File: src/rtl/seq_divider8.sv
// Multi-cycle unsigned restoring divider, one quotient bit per clock; WIDTH+1 cycles from accept to done.
// start is honoured only in IDLE; busy covers RUN and DONE, and done pulses for one cycle with the registered results.
module seq_divider8 #(
  parameter int WIDTH = 8
) (
  input  logic             clk,
  input  logic             rst_n,
  input  logic             start,
  input  logic [WIDTH-1:0] dividend,
  input  logic [WIDTH-1:0] divisor,
  output logic             busy,
  output logic             done,
  output logic [WIDTH-1:0] quotient,
  output logic [WIDTH-1:0] remainder,
  output logic             div_by_zero
);

  localparam int CW = $clog2(WIDTH + 1);

  typedef enum logic [1:0] {IDLE, RUN, DONE} state_t;

  state_t           state_q, state_d;
  logic [WIDTH:0]   a_q, a_d;
  logic [WIDTH-1:0] q_q, q_d;
  logic [WIDTH-1:0] m_q, m_d;
  logic [CW-1:0]    cnt_q, cnt_d;
  logic [WIDTH-1:0] quot_q, quot_d;
  logic [WIDTH-1:0] rem_q, rem_d;
  logic             dbz_q, dbz_d;

  logic [WIDTH:0]   a_shift;
  logic [WIDTH:0]   trial;

  always_ff @(posedge clk or negedge rst_n) begin
    if (!rst_n) state_q <= IDLE;
    else        state_q <= state_d;
  end

  always_comb begin
    state_d = state_q;
    case (state_q)
      IDLE: if (start) state_d = (divisor == '0) ? DONE : RUN;
      RUN:  if (cnt_q == CW'(1)) state_d = DONE;
      DONE: state_d = IDLE;
      default: state_d = IDLE;
    endcase
  end

  always_comb begin
    busy = (state_q == RUN) || (state_q == DONE);
    done = (state_q == DONE);
  end

  // One restoring step: shift {A,Q}, trial-subtract M, keep the difference only if it is non-negative.
  assign a_shift = {a_q[WIDTH-1:0], q_q[WIDTH-1]};
  assign trial   = a_shift - {1'b0, m_q};

  always_comb begin
    a_d    = a_q;
    q_d    = q_q;
    m_d    = m_q;
    cnt_d  = cnt_q;
    quot_d = quot_q;
    rem_d  = rem_q;
    dbz_d  = dbz_q;
    if (state_q == IDLE && start) begin
      if (divisor != '0) begin
        a_d   = '0;
        q_d   = dividend;
        m_d   = divisor;
        cnt_d = CW'(WIDTH);
      end else begin
        quot_d = '1;
        rem_d  = dividend;
        dbz_d  = 1'b1;
      end
    end else if (state_q == RUN) begin
      if (trial[WIDTH]) begin
        a_d = a_shift;
        q_d = {q_q[WIDTH-2:0], 1'b0};
      end else begin
        a_d = trial;
        q_d = {q_q[WIDTH-2:0], 1'b1};
      end
      cnt_d = cnt_q - CW'(1);
      if (cnt_q == CW'(1)) begin
        quot_d = q_d;
        rem_d  = a_d[WIDTH-1:0];
        dbz_d  = 1'b0;
      end
    end
  end

  always_ff @(posedge clk or negedge rst_n) begin
    if (!rst_n) begin
      a_q    <= '0;
      q_q    <= '0;
      m_q    <= '0;
      cnt_q  <= '0;
      quot_q <= '0;
      rem_q  <= '0;
      dbz_q  <= 1'b0;
    end else begin
      a_q    <= a_d;
      q_q    <= q_d;
      m_q    <= m_d;
      cnt_q  <= cnt_d;
      quot_q <= quot_d;
      rem_q  <= rem_d;
      dbz_q  <= dbz_d;
    end
  end

  assign quotient    = quot_q;
  assign remainder   = rem_q;
  assign div_by_zero = dbz_q;

endmodule

File: config.mk
export PLATFORM = ihp-sg13g2
export DESIGN_NAME = seq_divider8
export DESIGN_NICKNAME = d
export VERILOG_FILES = /design/src/rtl/seq_divider8.sv
export SDC_FILE = /design/constraint.sdc
export NUM_CORES = 1
export LEC_CHECK = 0
export BUFFER_PORTS_ARGS = -buffer_cell sg13g2_buf_2
export CAP_MARGIN = 0
export CELL_PAD_IN_SITES_DETAIL_PLACEMENT = 1
export CELL_PAD_IN_SITES_GLOBAL_PLACEMENT = 1
export CORE_MARGIN = 24
export CORE_UTILIZATION = 50
export CTS_BUF_LIST = sg13g2_buf_8
export CTS_CLUSTER_SIZE = 7
export DETAILED_ROUTE_END_ITERATION = 10
export GPL_TIMING_DRIVEN = 0
export PLACE_DENSITY_LB_ADDON = 0.1
export SLEW_MARGIN = 20
export SYNTH_ARGS = -nofsm -noshare
export SYNTH_HDL_FRONTEND = slang
export SYNTH_SLANG_ARGS = --single-unit
File: constraint.sdc
create_clock -name clk -period 3.2 [get_ports clk]
set_input_delay 0.48 -clock clk [delete_from_list [all_inputs] [get_ports clk]]
set_output_delay 0.48 -clock clk [all_outputs]
set_load 0.005 [all_outputs]
# ---- Word-level counts from Yosys, hierarchy flattened
# Index checks and enable logic that the tools add are counted.
dict set report totals {
  regBits 47
  in_bits 19
}
dict set report op_classes {
  n_addsub 2
  eq_ne 7
  muxes 27
  n_reduce_logical 11
}
# cell n
set ops {}
lappend ops {{8-bit two-way mux} 15}
lappend ops {{4-bit two-way mux} 3}
lappend ops {{9-bit by 8-bit subtractor with 9-bit output} 1}
lappend ops {{8-bit logical NOT} 1}
lappend ops {{8-bit nonzero test} 1}
lappend ops {{2-bit two-way mux} 3}
lappend ops {{2-bit AND reduction} 3}
lappend ops {{1-bit two-way mux} 5}
lappend ops {{4-bit by 1-bit equality test with 1-bit output (second input constant)} 1}
lappend ops {{2-bit by 1-bit != test with 1-bit output (second input constant)} 2}
lappend ops {{2-bit != test (second input constant)} 2}
lappend ops {{2-bit one-hot mux with 2 select lines} 1}
lappend ops {{2-bit nonzero test} 2}
lappend ops {{4-bit by 1-bit subtractor with 4-bit output (second input constant)} 1}
lappend ops {{3-bit AND reduction} 1}
lappend ops {{2-bit by 1-bit equality test with 1-bit output (second input constant)} 1}
lappend ops {{2-bit equality test (second input constant)} 1}
lappend ops {{2-bit logical NOT} 1}
lappend ops {{1-bit logical AND} 1}
lappend ops {{1-bit logical OR} 1}

# ---- Longest topological paths before layout
# Gate-level depths: netlist of the first run.
dict set report logic_depth {
  depth_word 5
  ltp_mapped 11
}

# ---- Worst setup path after synthesis of the first run
# OpenSTA, ideal clock, no wires.
dict set report synth_timing {
  kind {register -> register}
  from {reg a_q[1]}
  to {reg rem_q[5], in the netlist remainder[5]}
  setup_time_ns 0.119
  arrival_ns 1.377
  t_required_ns 3.081
  path_slack_ns 1.703
  path_stages_with_launch 10
  cell_sequence {dfrbpq_1 nor2b_1 nor3_1 or4_2 nand4_1 and4_2 buf_4 nand3b_1 a221oi_1 nand3b_1}
}
dict set report synth_between {
  elab_chain_cells 5
}
# item line_no
set synth_lines {}
lappend synth_lines {{from (decl)} 23} ;# logic [WIDTH:0] a_q, a_d;
lappend synth_lines {{from (signal assigned)} 96} ;# a_q <= '0;
lappend synth_lines {{from (signal assigned)} 104} ;# a_q <= a_d;
lappend synth_lines {{9-bit by 8-bit subtractor with 9-bit output} 56} ;# assign trial = a_shift - {1'b0, m_q};
lappend synth_lines {{8-bit two-way mux} 78} ;# if (trial[WIDTH]) begin
lappend synth_lines {{8-bit two-way mux} 86} ;# if (cnt_q == CW'(1)) begin
lappend synth_lines {{8-bit two-way mux} 77} ;# end else if (state_q == RUN) begin
lappend synth_lines {{8-bit two-way mux} 66} ;# if (state_q == IDLE && start) begin
lappend synth_lines {{to (signal assigned)} 109} ;# rem_q <= rem_d;
lappend synth_lines {{to (decl)} 28} ;# logic [WIDTH-1:0] rem_q, rem_d;
# No other way between the ends. The select of a mux whose other input is x is not followed.
# A chain may end at the register's enable or synchronous reset.

# ---- Worst setup path in the final report of the first run
dict set report layout_timing {
  from {reg m_q[0]}
  to {reg rem_q[5], in the netlist remainder[5]}
}
dict set report layout_between {
  elab_chain_cells 5
}
# item line_no
set layout_lines {}
lappend layout_lines {{from (decl)} 25} ;# logic [WIDTH-1:0] m_q, m_d;
lappend layout_lines {{from (signal assigned)} 106} ;# m_q <= m_d;
lappend layout_lines {{9-bit by 8-bit subtractor with 9-bit output} 56}
lappend layout_lines {{8-bit two-way mux} 78}
lappend layout_lines {{8-bit two-way mux} 86}
lappend layout_lines {{8-bit two-way mux} 77}
lappend layout_lines {{8-bit two-way mux} 66}
# No other way between the ends. The select of a mux whose other input is x is not followed.

==> reports/results.txt, run 1 <==
DP HPWL: 8.31 mm
Core ar.: 9160 µm²
Worst Hold Launch: quotient[3]
Site Rows: 25
YS warnings: 1
End-of-flow core utilization: 58.6%
First-pass GRT wire length: 16.4 mm
Hold depth: 2
Crit start category: flop
Detailed Route Iter0 Violations: 101
H-tree depth: 3
Die Width: 145 µm
Max-fanout violation count: 0
Mapped Cells: 298
Die height: 145 µm
Setup crit end kind: flop
Fin. Hold Viols: 0
Unique masters post-synth: 29
GR Util All Layers: 6.91%
Hold Buf Count CTS: 0
First-pass DRT Iterations: 4
Cells on worst reg2reg path: 8
Share of layout cells above drive strength 1: 15.0%
Status: finished, final reports clean
Well tap count: 0
Cell Chain, Critical Path: nor2b_2 > o21ai_1 > a221oi_1 > a22oi_1 > nor2b_2 > nand3b_1 > a221oi_1 > nand3b_1
CTS Root Cell: buf_8
Max-Cap Viols: 0
CP Max Fanout: 7
Unrepaired setup endpoints after global routing: no
Post-CTS sizing: 0
Final ANT Viol Nets: 0
Post-CTS Setup Bufs: 0
Syn_nets: 317
Largest net degree at the start of global routing: 9
Crit path arrival time: 1.93 ns
Io pins: 38
Synth area leader: dfrbpq_1
R2r setup slk: 1.32 ns
CTS tree: done
Sequential area share after synthesis: 49.0%
Final setup violation count: 0
Clock Path Buffers: 2
Required @ worst endpoint: 3.26 ns
Commonest cells in the netlist: 47 x dfrbpq_1, 32 x nand2_1, 30 x inv_1
Most common cell in the netlist: dfrbpq_1
PortBufs: 37
Clock latency on the worst-skew pair: 0.17 ns
Non-filler instance count after layout: 361
Antenna violations before repair: 0
Synth top area share: 49.0%
Worst Hold Class: reg -> reg
Clock Sinks: 47
Setup_tns: 0 ns
CP max stage delay: 0.36 ns
Vias in the first global route: 2476
P per Cell Area: 490 nW/µm²
Initial Utilization: 51.3%
Synthesis-to-layout area growth: 14.2%
Nets: 381
Slew @ Worst Pin: 0.385 ns
Max Slew Vio Count: 0
Clock Skew: 0.00466 ns
Worst r2r dst: remainder[5]
Hold endpoint: quotient[3]
Gpl congestion: 0.512
Dpl cells: 351
Via/cell ratio: 6.29
Diodes inserted: 0
Fmax: 533 MHz
Total global routing overflow: 0
Seq cells post-synth: 47
Rel. slew slack: 84.7%
Slowest-stage cell, CP: a221oi_1
Post-route DRC: 0
Critical path class: reg -> reg
Area contributors post-synth: dfrbpq_1 49%, o21ai_1 5.4%, nand2_1 4.9%
DR vias: 2270
Clock slew at reported path FFs: 0.03 ns
Worst vdd ir: 4.28 mV
Synth Area per Inst: 15.8 µm²
Minimum clock period: 1.88 ns
Syn Std Cell Area: 4700 µm²
Die area: 21000 µm²
Routed len/inst: 28.9 µm
Final wirelength: 10.4 mm
Worst r2r src: m_q[0]
P_leak: 229 nW
Synth Flop Type: dfrbpq_1
TritonCTS Buffers: 9
Tcrit/Tclk final: 58.6%
worst max-delay path by stage:
stage,from,to,cells after the start
2_1_floorplan,a_q[1],remainder[5],9
3_3_place_gp,divisor[7],a_q[6],7
3_5_place_dp,divisor[7],remainder[4],11
4_1_cts,m_q[0],remainder[5],8
5_1_grt,m_q[0],remainder[5],8
6_report,m_q[0],remainder[5],8
worst max-delay path, delay by kind of cell, from the launching register on:
| family | cells | cell delay (ns) |
|---|---|---|
| compound gates | 4 | 0.87 |
| simple gates | 4 | 0.67 |
| flops | 1 | 0.22 |
flip-flops by register name, summed over array words and instances, names as in the netlist:
name and count:
q_q 8, m_q 8, div_by_zero 1, quotient 8, remainder 8, state_q 2, cnt_q 4, a_q 8
power by group:
| group | internal (mW) | switching [mW] |
|---|---|---|
| Sequential | 1.15 | 0.132 |
| Combinational | 0.451 | 0.541 |
| Clock | 0.208 | 0.146 |
| Total | 1.81 | 0.819 |
placed cells by master (no fill, tap or decap), types with 9 or more instances in the layout:
master,instances
nor2_1,26
buf_2,37
a22oi_1,11
xnor2_1,11
buf_1,27
buf_8,9
dfrbpq_1,47
inv_1,31
o21ai_1,28
nor2b_1,9
a21oi_1,15
nand2_1,32
mux2_1,10
kinds of logic (layout without fill, tap and decap cells):
group	Yosys count	in the layout	synth area share, %
simple gates	114	114	21.2
compound gates	65	65	14.1
flops	47	47	49.0
buf+inv	42	105	5.48
xor+xnor	18	18	5.56
mux	12	12	4.71
area by class of cell:
class / instances / area (µm²)
Inverter: 30 / 163
Buffer: 12 / 94.3
Sequential cell: 47 / 2300
Fill cell: 621 / 3790
Clock buffer: 9 / 212
Timing Repair Buffer: 53 / 452
Clock inverter: 1 / 5.44
Multi-Input combinational cell: 209 / 2140
metrics by stage:
stage / setup WS, ns / instance area [µm²] / total power, mW / hold slack, ns
global route: 1.13 / 5370 / 2.80 / 0.305
detailed placement: 1.27 / 5150 / 2.28 / 0.276
floorplan: 1.70 / 4700 / 1.95 / 0.263
CTS: 1.32 / 5370 / 2.65 / 0.284
global placement: 1.37 / 5040 / 2.22 / 0.272
finish: 1.32 / 5370 / 2.63 / 0.285
routing by layer:
metal | wire length, µm | up-vias | global-route usage [%]
Metal1 | - | 1186 | -
Metal2 | 5420 | 1055 | 16.7
Metal3 | 4790 | 27 | 11.2
Metal4 | 220 | 2 | 0.388
Metal5 | 7 | - | 0
Note: power is estimated with default switching activity, not from simulation.
==> run 2: changes to the inputs <==
--- a/config.mk
+++ b/config.mk
@@ -10,7 +10,7 @@
 export CELL_PAD_IN_SITES_DETAIL_PLACEMENT = 1
 export CELL_PAD_IN_SITES_GLOBAL_PLACEMENT = 1
 export CORE_MARGIN = 24
-export CORE_UTILIZATION = 50
+export CORE_UTILIZATION = 47
 export CTS_BUF_LIST = sg13g2_buf_8
 export CTS_CLUSTER_SIZE = 7
 export DETAILED_ROUTE_END_ITERATION = 10
==> constraint.sdc (replaced) <==
create_clock -name clk -period 1.9 [get_ports clk]
set_input_delay 0.285 -clock clk [delete_from_list [all_inputs] [get_ports clk]]
set_output_delay 0.285 -clock clk [all_outputs]
set_load 0.005 [all_outputs]
==> reports/results.txt, run 2 (same netlist as run 1, synthesis figures left out) <==
Metal3 wire len: 4.73 mm (-1.3%)
Max-Cap Viols: 0 (unchanged)
Largest net degree at the start of global routing: 9 (unchanged)
Tcrit/Tclk final: 91.7% (+33 points)
Total global routing overflow: 0 (unchanged)
Metal4 WL: 164 µm (-25%)
Filler Cell Count: 648 (+4.3%)
Max-fanout violation count: 0 (unchanged)
Final wirelength: 10.4 mm (about the same)
Setup crit end kind: flop
Worst Hold Class: reg -> reg
Cells on worst reg2reg path: 11 (+3)
Required @ worst endpoint: 1.95 ns (-1.31 ns)
Worst vdd ir: 5.20 mV (+22%)
Worst r2r src: a_q[1]
Well tap count: 0 (unchanged)
P_leak: 244 nW (+6.6%)
Vias in the first global route: 2413 (-2.5%)
Post-CTS sizing: 0 (unchanged)
CTS Root Cell: buf_8
H-tree depth: 3 (unchanged)
Worst r2r dst: remainder[5]
Combinational share of power: 38.1% (+0.4 points)
GR Util All Layers: 6.69% (-0.21 points)
Sw frac: 31.1% (-0.053 points)
Share of layout cells above drive strength 1: 15.3% (+0.38 points)
First-pass DRT Iterations: 4 (unchanged)
Antenna violations before repair: 0 (unchanged)
Rel. slew slack: 84.7% (about the same)
Hold depth: 2 (unchanged)
Clock slew at reported path FFs: 0.03 ns (about the same)
Slew @ Worst Pin: 0.384 ns (-0.000367 ns)
Register area: 2300 µm² (unchanged)
Diodes inserted: 0 (unchanged)
Detailed Route Iter0 Violations: 150 (+49%)
Minimum clock period: 1.74 ns (-0.134 ns)
Hold slack final: 0.281 ns (-0.00347 ns)
Clock Skew: 0.00288 ns (-0.00179 ns)
Worst Hold Launch: quotient[7]
Io pins: 38 (unchanged)
DR vias: 2300 (+1.3%)
Synthesis-to-layout area growth: 14.9%
Final ANT Viol Nets: 0 (unchanged)
CP Max Fanout: 7 (unchanged)
Hold endpoint: quotient[7]
Most frequent cells in the layout: 47 x dfrbpq_1, 39 x buf_2, 32 x nand2_1, 31 x inv_1, 29 x buf_1
Die height: 148 µm (+2.1%)
CTS tree: done
Metal2 wire length: 5.54 mm (+2.3%)
Clock Path Buffers: 2 (unchanged)
Site Rows: 25 (unchanged)
Hold Buf Count CTS: 0 (unchanged)
Die area: 21900 µm² (+4.2%)
Final setup violation count: 0 (unchanged)
Crit start category: flop
Flop pwr share: 48.6% (-0.3 points)
Fin. Hold Viols: 0 (unchanged)
TritonCTS Buffers: 9 (unchanged)
Fmax: 574 MHz (+7.7%)
Clock latency on the worst-skew pair: 0.17 ns (about the same)
DP HPWL: 8.36 mm (+0.60%)
Core ar.: 9430 µm² (+3.0%)
Routed len/inst: 28.6 µm (-1.1%)
Post-CTS Setup Bufs: 0 (unchanged)
Commonest non-fill, non-tap cell in the layout: dfrbpq_1
Gpl congestion: 0.506 (-1.3%)
Clk pwr share: 13.3% (about the same)
Status: finished, final reports clean
Die Width: 148 µm (+2.1%)
Multi-input logic area: 2140 µm² (unchanged)
First-pass GRT wire length: 16.3 mm (-0.31%)
R2r setup slk: 0.16 ns (-1.17 ns)
Clock Sinks: 47 (unchanged)
Via/cell ratio: 6.30 (+0.21%)
Initial Utilization: 49.8% (-1.5 points)
Crit path arrival time: 1.80 ns (-0.13 ns)
Post-route DRC: 0 (unchanged)
Net switching power: 1.39 mW (+69%)
Nets: 385 (+1.0%)
Max Slew Vio Count: 0 (unchanged)
End-of-flow core utilization: 57.3% (-1.3 points)
Critical path class: reg -> reg
P per Cell Area: 826 nW/µm² (+69%)
PortBufs: 37 (unchanged)
Internal: 3.08 mW (+70%)
run 2: cell count changes in the layout (fill, tap and decap cells not counted), sizes merged:
cell	before	now
buf	74	78
run 2: how the worst max path moves through the flow:
stage	from	endpoint	slack, ns
floorplan	a_q[1]	remainder[5]	0.40
global placement	m_q[0]	remainder[5]	0.11
detailed placement	m_q[0]	remainder[5]	0.09
CTS	m_q[0]	remainder[5]	0.08
global route	a_q[1]	remainder[5]	-0.003
finish	a_q[1]	remainder[5]	0.16
run 2: critical path, cell delays in order (launching register included):
cell	delay (ns)
dfrbpq_1	0.23
inv_1	0.10
a221oi_1	0.17
a221oi_1	0.10
buf_2	0.11
buf_2	0.09
nand4_1	0.06
and4_2	0.19
buf_4	0.12
nand3b_1	0.16
a221oi_1	0.19
nand3b_1	0.10
run 2: layer usage:
layer | GRT usage (%) | vias to the layer above | share of wire (%)
Metal1 | - | 1190 | -
Metal2 | 16.2 | 1069 | 53
Metal3 | 11.1 | 39 | 45
Metal4 | 0 | 2 | 1.6
Metal5 | 0 | - | 0.067
run 2: area by class of cell:
cell class                      count  area share, %
Buffer                             12           1.75
Timing Repair Buffer               57           8.96
Inverter                           30           3.02
Sequential cell                    47           42.6
Clock buffer                        9           3.93
Clock inverter                      1          0.101
Multi-Input combinational cell    209           39.6
run 2: power groups by stage:
stage	combinational [mW]	sequential (mW)	clock, mW
4_1_cts	1.68	2.18	0.594
5_1_grt	1.90	2.22	0.631
6_report	1.70	2.17	0.592
2_1_floorplan	1.16	2.12	0
3_5_place_dp	1.67	2.19	0
3_3_place_gp	1.58	2.17	0
run 2: metrics by stage:
| stage | setup TNS [ns] | area (µm²) | std cells | setup WS (ns) | power, mW |
|---|---|---|---|---|---|
| final | 0 | 5410 | 365 | 0.158 | 4.46 |
| after global placement | 0 | 5040 | 335 | 0.111 | 3.75 |
| after global routing | -0.00347 | 5410 | 365 | -0.00347 | 4.76 |
| after floorplan | 0 | 4700 | 298 | 0.403 | 3.28 |
| after detailed placement | 0 | 5150 | 351 | 0.0946 | 3.85 |
| after CTS | 0 | 5370 | 361 | 0.0789 | 4.45 |
